==> config.mk <==
export PLATFORM = asap7
export DESIGN_NAME = imm_ext_pipe_flat
export DESIGN_NICKNAME = d
export VERILOG_FILES = /design/src/rtl/imm_ext_pipe_if.sv /design/src/rtl/imm_ext_pipe.sv /design/src/flat_wrapper.sv
export SDC_FILE = /design/constraint.sdc
export NUM_CORES = 1
export LEC_CHECK = 0
export CORE_MARGIN = 0.5
export CORE_UTILIZATION = 55
export CORNER = TC
export DETAILED_ROUTE_END_ITERATION = 10
export DONT_BUFFER_PORTS = 1
export PLACE_DENSITY = 0.73
export REMOVE_ABC_BUFFERS = 1
export SYNTH_ARGS = -nofsm -noshare
export SYNTH_HDL_FRONTEND = slang
export SYNTH_SLANG_ARGS = --single-unit
==> constraint.sdc <==
# times in ps, capacitances in fF
create_clock -name clk -period 274 [get_ports clk]
set_input_delay 27.4 -clock clk [delete_from_list [all_inputs] [get_ports clk]]
set_output_delay 27.4 -clock clk [all_outputs]
set_load 0.5 [all_outputs]
==> src/rtl/imm_ext_pipe_if.sv <==
// Handshake bundle between the immediate-extension pipeline and its producer/consumer.
// The slave modport is the pipeline's view; master is the surrounding datapath's view.
interface imm_ext_pipe_if #(
    parameter int IN_W  = 16,
    parameter int OUT_W = 32,
    parameter int TAG_W = 5
);
    logic             in_valid;
    logic             in_ready;
    logic [IN_W-1:0]  in_imm;
    logic [1:0]       in_mode;
    logic [TAG_W-1:0] in_tag;
    logic             out_valid;
    logic             out_ready;
    logic [OUT_W-1:0] out_data;
    logic [TAG_W-1:0] out_tag;
    logic             out_ovf;

    modport slave (
        input  in_valid, in_imm, in_mode, in_tag, out_ready,
        output in_ready, out_valid, out_data, out_tag, out_ovf
    );

    modport master (
        output in_valid, in_imm, in_mode, in_tag, out_ready,
        input  in_ready, out_valid, out_data, out_tag, out_ovf
    );
endinterface

==> src/rtl/imm_ext_pipe.sv <==
// Pipelined immediate extender: sign/zero/upper/branch widening of an instruction
// immediate, carried with its tag through a STAGES-deep valid/ready pipeline.
module imm_ext_pipe #(
    parameter int IN_W   = 16,
    parameter int OUT_W  = 32,
    parameter int STAGES = 2,
    parameter int TAG_W  = 5
) (
    input  logic           clk,
    input  logic           rst_n,
    input  logic           flush,
    imm_ext_pipe_if.slave  bus
);

    logic [OUT_W-1:0] sextVal;
    logic [OUT_W-1:0] extData;
    logic             extOvf;

    logic [STAGES-1:0] stageLoad;
    logic [STAGES-1:0] valid_q, valid_d;
    logic [STAGES-1:0] ovf_q, ovf_d;
    logic [OUT_W-1:0]  data_q [STAGES];
    logic [OUT_W-1:0]  data_d [STAGES];
    logic [TAG_W-1:0]  tag_q  [STAGES];
    logic [TAG_W-1:0]  tag_d  [STAGES];

    // Branch overflow flags shifted-out bits that disagree with the immediate's sign.
    always_comb begin
        sextVal = OUT_W'($signed(bus.in_imm));
        extData = sextVal;
        extOvf  = 1'b0;
        unique case (bus.in_mode)
            2'b00: extData = sextVal;
            2'b01: extData = OUT_W'(bus.in_imm);
            2'b10: extData = OUT_W'(bus.in_imm) << (OUT_W - IN_W);
            default: begin
                extData = sextVal << 2;
                extOvf  = (sextVal[OUT_W-1 -: 2] != {2{sextVal[OUT_W-1]}});
            end
        endcase
    end

    // A stage can load when it is empty or everything downstream of it can move.
    always_comb begin : readyChain
        logic downLoad;
        downLoad  = bus.out_ready;
        stageLoad = '0;
        for (int k = STAGES - 1; k >= 0; k--) begin
            stageLoad[k] = !valid_q[k] || downLoad;
            downLoad     = stageLoad[k];
        end
    end

    always_comb begin
        valid_d = valid_q;
        ovf_d   = ovf_q;
        data_d  = data_q;
        tag_d   = tag_q;
        if (flush) begin
            valid_d = '0;
        end else begin
            if (stageLoad[0]) begin
                valid_d[0] = bus.in_valid;
                if (bus.in_valid) begin
                    data_d[0] = extData;
                    tag_d[0]  = bus.in_tag;
                    ovf_d[0]  = extOvf;
                end
            end
            for (int k = 1; k < STAGES; k++) begin
                if (stageLoad[k]) begin
                    valid_d[k] = valid_q[k-1];
                    if (valid_q[k-1]) begin
                        data_d[k] = data_q[k-1];
                        tag_d[k]  = tag_q[k-1];
                        ovf_d[k]  = ovf_q[k-1];
                    end
                end
            end
        end
    end

    always_ff @(posedge clk or negedge rst_n) begin
        if (!rst_n) begin
            valid_q <= '0;
            ovf_q   <= '0;
            for (int k = 0; k < STAGES; k++) begin
                data_q[k] <= '0;
                tag_q[k]  <= '0;
            end
        end else begin
            valid_q <= valid_d;
            ovf_q   <= ovf_d;
            data_q  <= data_d;
            tag_q   <= tag_d;
        end
    end

    assign bus.in_ready  = stageLoad[0] && !flush;
    assign bus.out_valid = valid_q[STAGES-1];
    assign bus.out_data  = data_q[STAGES-1];
    assign bus.out_tag   = tag_q[STAGES-1];
    assign bus.out_ovf   = ovf_q[STAGES-1];

endmodule
==> src/flat_wrapper.sv <==
// flat-port wrapper written by rule: the top's interface ports become plain ports
module imm_ext_pipe_flat 
#(
    parameter int IN_W   = 16,
    parameter int OUT_W  = 32,
    parameter int STAGES = 2,
    parameter int TAG_W  = 5
)
  (clk, rst_n, flush, bus_in_valid, bus_in_imm, bus_in_mode, bus_in_tag, bus_out_ready, bus_in_ready, bus_out_valid, bus_out_data, bus_out_tag, bus_out_ovf);
  imm_ext_pipe_if #(.IN_W(IN_W), .OUT_W(OUT_W), .TAG_W(TAG_W)) bus_i ();
  input  logic clk;
  input  logic rst_n;
  input  logic flush;
  input wire logic [$bits(bus_i.in_valid)-1:0] bus_in_valid;
  input wire logic [$bits(bus_i.in_imm)-1:0] bus_in_imm;
  input wire logic [$bits(bus_i.in_mode)-1:0] bus_in_mode;
  input wire logic [$bits(bus_i.in_tag)-1:0] bus_in_tag;
  input wire logic [$bits(bus_i.out_ready)-1:0] bus_out_ready;
  output wire logic [$bits(bus_i.in_ready)-1:0] bus_in_ready;
  output wire logic [$bits(bus_i.out_valid)-1:0] bus_out_valid;
  output wire logic [$bits(bus_i.out_data)-1:0] bus_out_data;
  output wire logic [$bits(bus_i.out_tag)-1:0] bus_out_tag;
  output wire logic [$bits(bus_i.out_ovf)-1:0] bus_out_ovf;
  assign bus_i.in_valid = bus_in_valid;
  assign bus_i.in_imm = bus_in_imm;
  assign bus_i.in_mode = bus_in_mode;
  assign bus_i.in_tag = bus_in_tag;
  assign bus_i.out_ready = bus_out_ready;
  assign bus_in_ready = bus_i.in_ready;
  assign bus_out_valid = bus_i.out_valid;
  assign bus_out_data = bus_i.out_data;
  assign bus_out_tag = bus_i.out_tag;
  assign bus_out_ovf = bus_i.out_ovf;
  imm_ext_pipe #(.IN_W(IN_W), .OUT_W(OUT_W), .STAGES(STAGES), .TAG_W(TAG_W)) u_core (.clk(clk), .rst_n(rst_n), .flush(flush), .bus(bus_i));
endmodule
==> key figures, run 1 <==
Clock tree
  • CTS Root Buffer Type: BUFx2
  • Clock sink count: 76
  • Clock Latency Late Sink: 64 ps
  • Htree depth: 3
  • TritonCTS Buffers: 9
  • Clock Path Buffers: 2
  • Clk slew on worst S/H paths: between 30 and 40 ps
  • TritonCTS clock tree: done

Yosys
  • Cells after Synth: 373
  • Synth warn: 1
  • Yosys cell types: 23
  • Post-synthesis compound-gate area fraction: around 22%
  • XOR/XNOR Fraction of Synth Area: 0.297%
  • Synth Area per Inst: 0.145 sq um
  • Synth async-reset ratio: 100%
  • Post-synthesis sequential area ratio: between 50% and 60%
  • Synth Flop Type: DFFASRHQNx1
  • Post-synthesis simple-gate area fraction: a little under a tenth
  • Yosys reg bits: 76
  • Mapped Area: 54.1 sq um
  • Post-synthesis adder-cell area fraction: 0%
  • Largest family of logic cells by synthesized area: compound AO/OA/AOI/OAI gates

Floorplan
  • Die outline area: 119 sq um
  • Num rows: 36
  • Core ar.: 95.5 sq um
  • IO Count: ~70
  • Die Ht: about 11 um
  • Die width: 10.9 um
  • Initial Util: 56.6%

Timing
  • Final setup margin: 9.49 ps
  • Hold Fails Final Rpt: 0
  • Period minus WS final: around 260 ps
  • Final worst path period share: 96.5%
  • Headroom to the max-slew limit: between 60% and 70%
  • F_max: 3780 MHz
  • Final setup violation count: 0
  • Slew @ Worst Pin: 120 ps
  • Slew Viols, Final: 0
  • RSZ-0062 raised after global routing: no
  • Worst Skew: 6.04 ps

Layout
  • FF/Latch Area: a little under 30 sq um
  • Multi-input gate area: 17.2 sq um
  • Final net count: 508
  • Layout cell share with drive strength beyond 1: between 30% and 40%
  • FILL cells: roughly 510
  • Commonest cells after routing, fill and taps aside: BUFx2, DFFASRHQNx1, TIEHIx1
  • Commonest non-fill, non-tap cell in the layout: BUFx2
  • N_diodes: 0
  • Layout area overhead: 15.6%

Global routing
  • Vias in the first global route: approximately 3200
  • Pin count of the biggest net entering global routing: between 70 and 80
  • Tot GR Track Use: under 10%
  • GRT Residual Overflow: 0
  • First-pass GRT wire length: around 1500 um

Detailed routing
  • First-pass DRT Iterations: 4
  • Via count: roughly 3500
  • Routed len/inst: 1.58 um
  • DRC Markers: 0
  • Post-DRT Antenna Nets: 0
  • Initial DRC Count: between 80 and 90
  • Routed Wire Length: 882 um
  • Drt via density: ~6.2

Power and ir drop
  • Worst VDD drop: 0.00393 V
  • PwrDens: 12200 nW/um^2
  • P_leak: 39.4 nW
  • Power consumption: 0.764 mW

Setup path
  • Critical-path cell list: NOR3x2, NOR3x1, BUFx6f, OA211x2, AOI21x1
  • CP startpoint kind: flip-flop
  • CP delay by family, top: flip-flops
  • Worst-path fanout max: 42
  • Reg-to-reg slack, setup: 9 ps
  • Arr. time, crit path: approximately 300 ps
  • Largest stage delay on the critical path: 82 ps
  • CP required: roughly 320 ps
  • Slowest cell on the critical path: DFFASRHQNx1
  • Crit Reg-Reg Endpoint: u_core.data_q[62]$_DFFE_PN0P_
  • R2R depth: 5
  • CP endpoint kind: flip-flop
  • Buf+Inv Stages, Crit Path: 1
  • WS Path Type: reg2reg
  • Reg2reg start: u_core.valid_q[1]$_DFFE_PN0P_

Placed design
  • DP Worst Slack: 16.5 ps
  • IO Port Bufs: 0
  • Dpl hpwl: 571 um
  • RePlAce Congestion: between 0.5 and 0.6

Run status
  • Run status: finished, final reports clean

Hold path
  • HP Class: in2reg
  • Hold Path End: u_core.data_q[49]$_DFFE_PN0P_
  • Hold Path Stages: 4
  • HP Start: bus_in_imm[1]

Run
  • Max-capacitance violation count: 0
==> sequential cells by signal, indices dropped and copies added (netlist names) <==
register / count
u_core.bus.out_tag: 5
u_core.tag_q: 5
u_core.data_q: 32
u_core.valid_q: 2
u_core.bus.out_data: 32
==> how the worst max path moves through the flow <==
stage | endpoint | cells after the start | slack [ps] | start
floorplan | u_core.data_q[49]$_DFFE_PN0P_ | 4 | -51 | u_core.valid_q[1]$_DFFE_PN0P_
global placement | u_core.data_q[59]$_DFFE_PN0P_ | 5 | 25 | u_core.valid_q[1]$_DFFE_PN0P_
detailed placement | u_core.data_q[52]$_DFFE_PN0P_ | 5 | 16 | u_core.valid_q[1]$_DFFE_PN0P_
CTS | u_core.data_q[46]$_DFFE_PN0P_ | 6 | 6 | u_core.valid_q[1]$_DFFE_PN0P_
global route | u_core.data_q[46]$_DFFE_PN0P_ | 6 | 4 | u_core.valid_q[1]$_DFFE_PN0P_
finish | u_core.data_q[62]$_DFFE_PN0P_ | 5 | 9 | u_core.valid_q[1]$_DFFE_PN0P_
==> through the flow <==
step	TNS (ps)	instance area, sq um	hold slack (ps)	util, %	std cells
6_report	0	62.5	3.74	65.4	557
5_1_grt	0	62.5	0.645	65.4	557
4_1_cts	0	62.0	0.721	64.9	551
3_5_place_dp	0	55.4	7.27	58.0	467
3_3_place_gp	0	55.4	7.52	58.0	467
2_1_floorplan	-2074	52.6	6.24	-	390
==> layout make-up <==
type / count / share of cell area (%)
timing repair buffer: 79 / 10.1
tap: 72 / 3.36
clock buffer: 13 / 2.05
inverter: 74 / 5.18
multi-input combinational: 163 / 27.5
tie: 77 / 5.39
clock inverter: 3 / 0.350
sequential: 76 / 46.1
==> cells in the mapped netlist, types with 2 or more instances <==
master | count | area [sq um]
DFFASRHQNx1 | 76 | 28.8
INVx1 | 74 | 3.24
BUFx3 | 3 | 0.262
OA21x2 | 54 | 5.51
BUFx2 | 48 | 3.50
AO21x1 | 8 | 0.700
NOR2x1 | 8 | 0.700
OA211x2 | 16 | 1.87
NAND2x1 | 39 | 3.41
AND2x2 | 2 | 0.175
AO221x1 | 15 | 2.19
AOI21x1 | 14 | 1.63
BUFx6f | 6 | 0.875
==> routing by layer <==
layer	track usage, %	routed length [um]	up-vias
M6	0	0	0
M5	2.84	32	0
M4	2.61	94	47
M7	0	0	-
M3	18.1	426	251
M2	23.1	327	1877
M1	-	-	1283
==> timing repair <==
item | in CTS | in global routing
endpoints found under the setup margin | 0 | 5
hold buffers | 68 | 5
setup buffers | 0 | 1
endpoints found under the hold margin | 115 | 23
==> worst register-to-register path, stage delays in order (launching register included) <==
cell and delay [ps]:
DFFASRHQNx1 82, NOR3x2 25, NOR3x1 23, BUFx6f 35, OA211x2 68, AOI21x1 13
==> cell families (layout without fill, tap and decap cells) <==
group,count (synthesis),after routing
compound gates,108,108
simple gates,54,54
flops,76,76
xor+xnor,1,1
buf+inv,132,169
other cells,2,77
==> report_power, final <==
| group | internal (mW) | switching (mW) |
|---|---|---|
| combinational | 0.0878 | 0.0842 |
| sequential | 0.368 | 0.0325 |
| clock | 0.0804 | 0.111 |
(Power assumes the default switching activity.)
==> inputs of run 2 (changes only) <==
--- a/config.mk
+++ b/config.mk
@@ -5,6 +5,7 @@
 export SDC_FILE = /design/constraint.sdc
 export NUM_CORES = 1
 export LEC_CHECK = 0
+export ABC_AREA = 1
 export CORE_MARGIN = 0.5
 export CORE_UTILIZATION = 55
 export CORNER = TC
==> run 2 against run 1 <==
  * Hold slack improved by 0.67 ps
  * Sequential power barely moved
  * Clock power rose by 18%
  * Critical path depth rose by 1
  * Global-route usage rose by 0.41 points
  * Register-to-register slack improved by 8 ps
  * Wire length rose by 16%
  * Non-clock buffer count rose by 11
  * Design area rose by 14%
  * Synthesized cell count rose by 21%
  * Critical path type unchanged
  * Maximum frequency rose by 3.2%
  * Total power rose by 13%
==> key figures, run 2 <==
Run status
  • Run status: finished, final reports clean

Global routing
  • Pin count of the biggest net entering global routing: 77
  • Tot GR Track Use: 9.83%
  • Vias in the first global route: 3681
  • First-pass GRT wire length: 1720 um
  • GRT Residual Overflow: 0

Floorplan
  • Die width: 11.7 um
  • Die outline area: around 140 sq um
  • Initial Util: between 50% and 60%
  • Core ar.: around 110 sq um
  • Die Ht: around 12 um
  • Num rows: 39
  • IO Count: 68

Setup path
  • CP startpoint kind: flip-flop
  • Critical-path cell list: NOR2x2, NAND2x2, BUFx4f, AOI21x1, AOI21x1, BUFx2
  • WS Path Type: reg2reg
  • Largest stage delay on the critical path: 80 ps
  • CP endpoint kind: flip-flop
  • CP required: 323 ps
  • Worst-path fanout max: 22
  • Arr. time, crit path: 305 ps
  • Slowest cell on the critical path: DFFASRHQNx1
  • CP delay by family, top: flip-flops
  • Most frequent CP cell: AOI21x1
  • Buf+Inv Stages, Crit Path: 2

Yosys
  • Mapped Area: 62.5 sq um
  • Top cell type's share of synthesized area: 46.1%
  • Post-synthesis sequential area ratio: between 40% and 50%
  • Synth area leaders: DFFASRHQNx1, OAI21x1, AOI21x1
  • Yosys reg bits: 76
  • Most numerous cell in the Yosys netlist: INVx1
  • Synth top cells by count: INVx1, DFFASRHQNx1, BUFx2
  • Synth async-reset ratio: 100%
  • Synth Flop Type: DFFASRHQNx1
  • Cells after Synth: 452
  • Synth Area per Inst: 0.138 sq um
  • Yosys cell types: 25
  • Top cell type by total area after synthesis: DFFASRHQNx1
  • Synth warn: 1

Timing
  • RSZ-0062 raised after global routing: no
  • Final setup margin: 17.6 ps
  • Final worst path period share: 93.6%
  • Final setup violation count: 0
  • Slew Viols, Final: 0
  • Hold Fails Final Rpt: 0
  • F_max: just under 4000 MHz
  • Worst Skew: 5.64 ps
  • Headroom to the max-slew limit: between 50 and 60%
  • Period minus WS final: 256 ps
  • Slew @ Worst Pin: 142 ps

Detailed routing
  • DRC Markers: 0
  • Routed Wire Length: 1020 um
  • First-pass DRT Iterations: 4
  • Via count: 3885
  • Post-DRT Antenna Nets: 0
  • Initial DRC Count: between 80 and 90
  • Drt via density: ~6.0
  • Routed len/inst: 1.58 um

Hold path
  • HP Class: in2reg

Power and ir drop
  • P_leak: 44.0 nW
  • PwrDens: 12000 nW/um^2
  • Worst VDD drop: 0.00615 V

Layout
  • N_diodes: 0
  • Layout cell share with drive strength beyond 1: 27.1%
  • Fin util: 64.1%
  • Layout area overhead: 14.4%
  • Commonest non-fill, non-tap cell in the layout: INVx1
  • Commonest cells after routing, fill and taps aside: INVx1, BUFx2, DFFASRHQNx1, TIEHIx1, OAI21x1
  • Final net count: a little under 600

Clock tree
  • Clk slew on worst S/H paths: about 38 ps
  • Clock Latency Late Sink: 65 ps
  • Clock Path Buffers: 2
  • TritonCTS Buffers: 9
  • CTS Root Buffer Type: BUFx2
  • Htree depth: 3
  • Clock sink count: between 70 and 80
  • TritonCTS clock tree: done

Run
  • Max-capacitance violation count: 0

Placed design
  • Dpl hpwl: 676 um
  • IO Port Bufs: 0
  • DP Worst Slack: 29.8 ps
  • RePlAce Congestion: 0.532
## run 2: cell types whose count changed after synthesis, moves of 3 or more
cell and delta:
AO221x1 -15, AO21x1 -6, BUFx3 +8, NAND3x1 +15, BUFx6f -5, OAI21x1 +46
AOI21x1 +32, NOR2x1 -6, INVx2 +3, AOI22x1 +14, OA211x2 -16, OA21x2 -18
INVx1 +21
## run 2: worst reg2reg max path, stage delays in order (launching register included)
cell,delay [ps]
DFFASRHQNx1,80
NOR2x2,25
NAND2x2,25
BUFx4f,46
AOI21x1,27
AOI21x1,17
BUFx2,20
## run 2: cell families (layout without fill, tap and decap cells)
group	after synthesis	after routing	share of synthesized area, %
and+or+nand+nor	64	64	11.1
AOI/OAI and AO/OA	145	145	26.8
buffers and inverters	165	207	15.8
other	2	77	0.140
DFF	76	76	46.1
## run 2: path summary, 6_finish.rpt
kind	from	endpoint	slack, ps	depth (start not counted)
min in group asynchronous	rst_n	u_core.bus.out_tag[1]$_DFFE_PN0P_	4	3
setup / recovery	u_core.valid_q[1]$_DFFE_PN0P_	u_core.data_q[48]$_DFFE_PN0P_	18	6
max in group asynchronous	rst_n	u_core.data_q[43]$_DFFE_PN0P_	230	3
hold reg to reg	u_core.data_q[63]$_DFFE_PN0P_	u_core.bus.out_data[31]$_DFFE_PN0P_	57	1
setup reg to reg	u_core.valid_q[1]$_DFFE_PN0P_	u_core.data_q[48]$_DFFE_PN0P_	18	6
hold / removal	bus_in_mode[1]	u_core.data_q[32]$_DFFE_PN0P_	4	4
## run 2: per-layer routing
layer	wire, um	vias up	track usage [%]
M4	86	46	3.02
M2	385	2132	23.4
M1	-	1514	-
M3	523	193	19.4
M5	27	0	2.66
M6	0	0	0
M7	0	-	0
## run 2: cell type report
cell class / count / area [sq um]
flip-flops and latches: 76 / 28.8
clock buffers: 15 / 1.75
multi-input cells: 209 / 23.7
repair buffers: 90 / 6.94
tie cells: 77 / 3.37
well taps: 78 / 2.27
fillers: 620 / 40.0
inverters: 101 / 4.58
clock inverters: 1 / 0.0729
## run 2: per-stage QoR
step / power (mW) / hold WS (ps) / area, sq um / setup TNS [ps] / std cells
final: 0.861 / 4.41 / 71.5 / 0 / 647
after CTS: 0.862 / 0.327 / 71.1 / 0 / 642
after detailed placement: 0.601 / 8.05 / 63.3 / 0 / 547
after global placement: 0.598 / 8.36 / 63.3 / 0 / 547
after global routing: 0.893 / 0.368 / 71.5 / 0 / 647
after floorplan: 0.581 / 6.24 / 60.4 / -5940 / 463
## run 2: where the power goes
part	switching (mW)	total (mW)	internal [mW]
Combinational	0.128	0.238	0.109
Sequential	0.0345	0.397	0.363
Clock	0.112	0.226	0.114
Total	0.275	0.861	0.586
## run 2: what timing repair did
| item | in CTS | in global routing |
|---|---|---|
| hold endpoints to repair | 115 | 5 |
| setup endpoints to repair | 0 | 1 |
| setup buffers | 0 | 0 |
| hold buffers | 79 | 5 |
==> inputs of run 3 (changes only) <==
--- a/config.mk
+++ b/config.mk
@@ -6,12 +6,12 @@
 export NUM_CORES = 1
 export LEC_CHECK = 0
 export ABC_AREA = 1
+export BUFFER_PORTS_ARGS = -buffer_cell BUFx2_ASAP7_75t_R
 export CORE_MARGIN = 0.5
 export CORE_UTILIZATION = 55
 export CORNER = TC
 export DETAILED_ROUTE_END_ITERATION = 10
-export DONT_BUFFER_PORTS = 1
-export PLACE_DENSITY = 0.73
+export PLACE_DENSITY = 0.78
 export REMOVE_ABC_BUFFERS = 1
 export SYNTH_ARGS = -nofsm -noshare
 export SYNTH_HDL_FRONTEND = slang
==> run 3 against run 2 <==
  * Sequential cell count unchanged
  * Hold slack improved by 2.7 ps
  * Setup slack worse by 4.1 ps
  * Maximum frequency shrank 1.6%
  * Sequential share of layout area down 1.6 points
  * Design area up 4.2%
  * Non-clock buffer count is 47 higher
  * Cell count up 7.3%
  * Total power up 0.42%
  * Clock skew rose by 0.16 ps
  * Critical endpoint is now bus_in_ready
  * Largest cell class unchanged
==> key figures, run 3 (synthesis results as in run 2) <==
Setup path
  • WS Path Type: reg2out
  • CP required: between 200 and 250 ps
  • Critical-path cell list: NOR2x2, NAND2x2, AND2x2, BUFx2
  • Slowest cell on the critical path: DFFASRHQNx1
  • CP endpoint kind: output port
  • Arr. time, crit path: approximately 230 ps
  • Buf+Inv Stages, Crit Path: 1
  • Worst-path fanout max: 5
  • Reg2reg start: u_core.valid_q[0]$_DFFE_PN0P_
  • CP startpoint: u_core.valid_q[1]$_DFFE_PN0P_
  • CP startpoint kind: flip-flop
  • CP delay by family, top: simple AND/OR/NAND/NOR gates
  • Largest stage delay on the critical path: 75 ps

Power and ir drop
  • PwrDens: between 10000 and 15000 nW/um^2
  • P_leak: 46.5 nW
  • Worst VDD drop: 0.00536 V

Placed design
  • IO Port Bufs: 66
  • Dpl hpwl: 729 um
  • RePlAce Congestion: 0.523
  • Placed cell count: approximately 600

Timing
  • Slew Viols, Final: 0
  • Period minus WS final: 260 ps
  • Worst Skew: 5.80 ps
  • Setup TNS: 0 ps
  • Hold Fails Final Rpt: 0
  • Final worst path period share: 95.1%
  • Slew @ Worst Pin: 169 ps
  • Final setup violation count: 0
  • F_max: 3840 MHz
  • Headroom to the max-slew limit: 47.3%

Floorplan
  • Num rows: 39
  • Die width: 11.7 um
  • Core ar.: 111 sq um
  • Die outline area: around 140 sq um
  • Initial Util: 56.0%
  • Die Ht: 11.7 um
  • IO Count: 68

Global routing
  • Vias in the first global route: 3962
  • GRT Residual Overflow: 0
  • First-pass GRT wire length: ~1800 um
  • Pin count of the biggest net entering global routing: 77
  • Tot GR Track Use: between 10% and 20%

Clock tree
  • Clock Latency Late Sink: 66 ps
  • Htree depth: 3
  • Clock sink count: 76
  • TritonCTS Buffers: 9
  • CTS Root Buffer Type: BUFx2
  • Clock Path Buffers: 2
  • TritonCTS clock tree: done
  • Clk slew on worst S/H paths: 39 ps

Layout
  • Final Non-Filler Cells: 694
  • Commonest non-fill, non-tap cell in the layout: BUFx2
  • Commonest cells after routing, fill and taps aside: BUFx2, INVx1, DFFASRHQNx1, TIEHIx1, OAI21x1
  • Final net count: 639
  • FILL cells: 593
  • Layout cell share with drive strength beyond 1: 32.6%
  • Layout area overhead: 19.2%
  • N_diodes: 0

Detailed routing
  • Via count: 4095
  • Initial DRC Count: 75
  • DRC Markers: 0
  • Routed Wire Length: approximately 1100 um
  • Post-DRT Antenna Nets: 0
  • First-pass DRT Iterations: 4
  • Drt via density: 5.90
  • Routed len/inst: 1.55 um

Run
  • Max-capacitance violation count: 0

Run status
  • Run status: finished, final reports clean

Hold path
  • HP Class: in2reg
  • HP Start: bus_in_tag[3]
[run 3: cell count changes in the layout (fill, tap and decap cells not counted)]
cell and delta:
BUFx2 +45, BUFx4f -1, INVx3 +2, BUFx6f +1
BUFx3 +4, BUFx10 -4
[run 3: layer usage]
layer  global-route usage, %  share of wire, %  vias to the layer above  wire length [um]
M1                         -                 -                     1608                 -
M2                      24.5                37                     2227               396
M3                      20.9                51                      221               548
M4                      2.99               9.1                       39                98
M5                      3.06               2.9                        0                31
M6                         0                 0                        0                 0
M7                         0                 0                        -                 0
[run 3: worst reg2reg max path, delay by kind of cell (launching register included)]
| family | cells | stage delay [ps] |
|---|---|---|
| and+or+nand+nor | 2 | 80 |
| DFF | 1 | 72 |
| AOI/OAI and AO/OA | 2 | 45 |
| buffers and inverters | 1 | 34 |
[run 3: repair_timing]
item,4_1_cts,5_1_grt
hold buffers,58,3
resized for setup,0,0
hold endpoints to repair,100,22
setup endpoints to repair,0,1
setup buffers,0,1
[run 3: stage by stage]
| stage | hold WS [ps] | util (%) | power, mW | instance area [sq um] | setup WS, ps |
|---|---|---|---|---|---|
| 2_1_floorplan | 6.24 | - | 0.581 | 60.4 | -139 |
| 3_3_place_gp | 50.9 | 61.4 | 0.659 | 68.4 | 37.3 |
| 3_5_place_dp | 51.7 | 61.4 | 0.663 | 68.4 | 31.0 |
| 4_1_cts | 0.552 | 66.5 | 0.867 | 74.1 | 4.23 |
| 5_1_grt | 2.31 | 66.8 | 0.898 | 74.4 | -0.264 |
| 6_report | 7.10 | 66.8 | 0.864 | 74.4 | 13.5 |
[run 3: final cells by class]
class | instances | area (sq um) | area share (%)
Clock buffer | 13 | 1.28 | 1.72
Clock inverter | 3 | 0.219 | 0.294
Inverter | 101 | 4.58 | 6.15
Multi-Input combinational cell | 209 | 23.7 | 31.8
Sequential cell | 76 | 28.8 | 38.7
Tap cell | 78 | 2.27 | 3.06
Tie cell | 77 | 3.37 | 4.52
Timing Repair Buffer | 137 | 10.2 | 13.8
[run 3: final timing paths]
| check | slack (ps) | cells after the start | end |
|---|---|---|---|
| setup / recovery | 14 | 4 | bus_in_ready |
| hold / removal | 7 | 5 | u_core.tag_q[8]$_DFFE_PN0P_ |
| setup reg to reg | 26 | 5 | u_core.bus.out_data[15]$_DFFE_PN0P_ |
| hold reg to reg | 55 | 1 | u_core.bus.out_data[31]$_DFFE_PN0P_ |
| max in group asynchronous | 204 | 4 | u_core.bus.out_data[14]$_DFFE_PN0P_ |
| min in group asynchronous | 10 | 4 | u_core.bus.out_tag[4]$_DFFE_PN0P_ |
[run 3: power by group]
part | internal [mW] | leakage (nW) | switching [mW]
registers | 0.363 | 13.8 | 0.0346
clock network | 0.0804 | 1.70 | 0.113
logic | 0.135 | 31.0 | 0.138
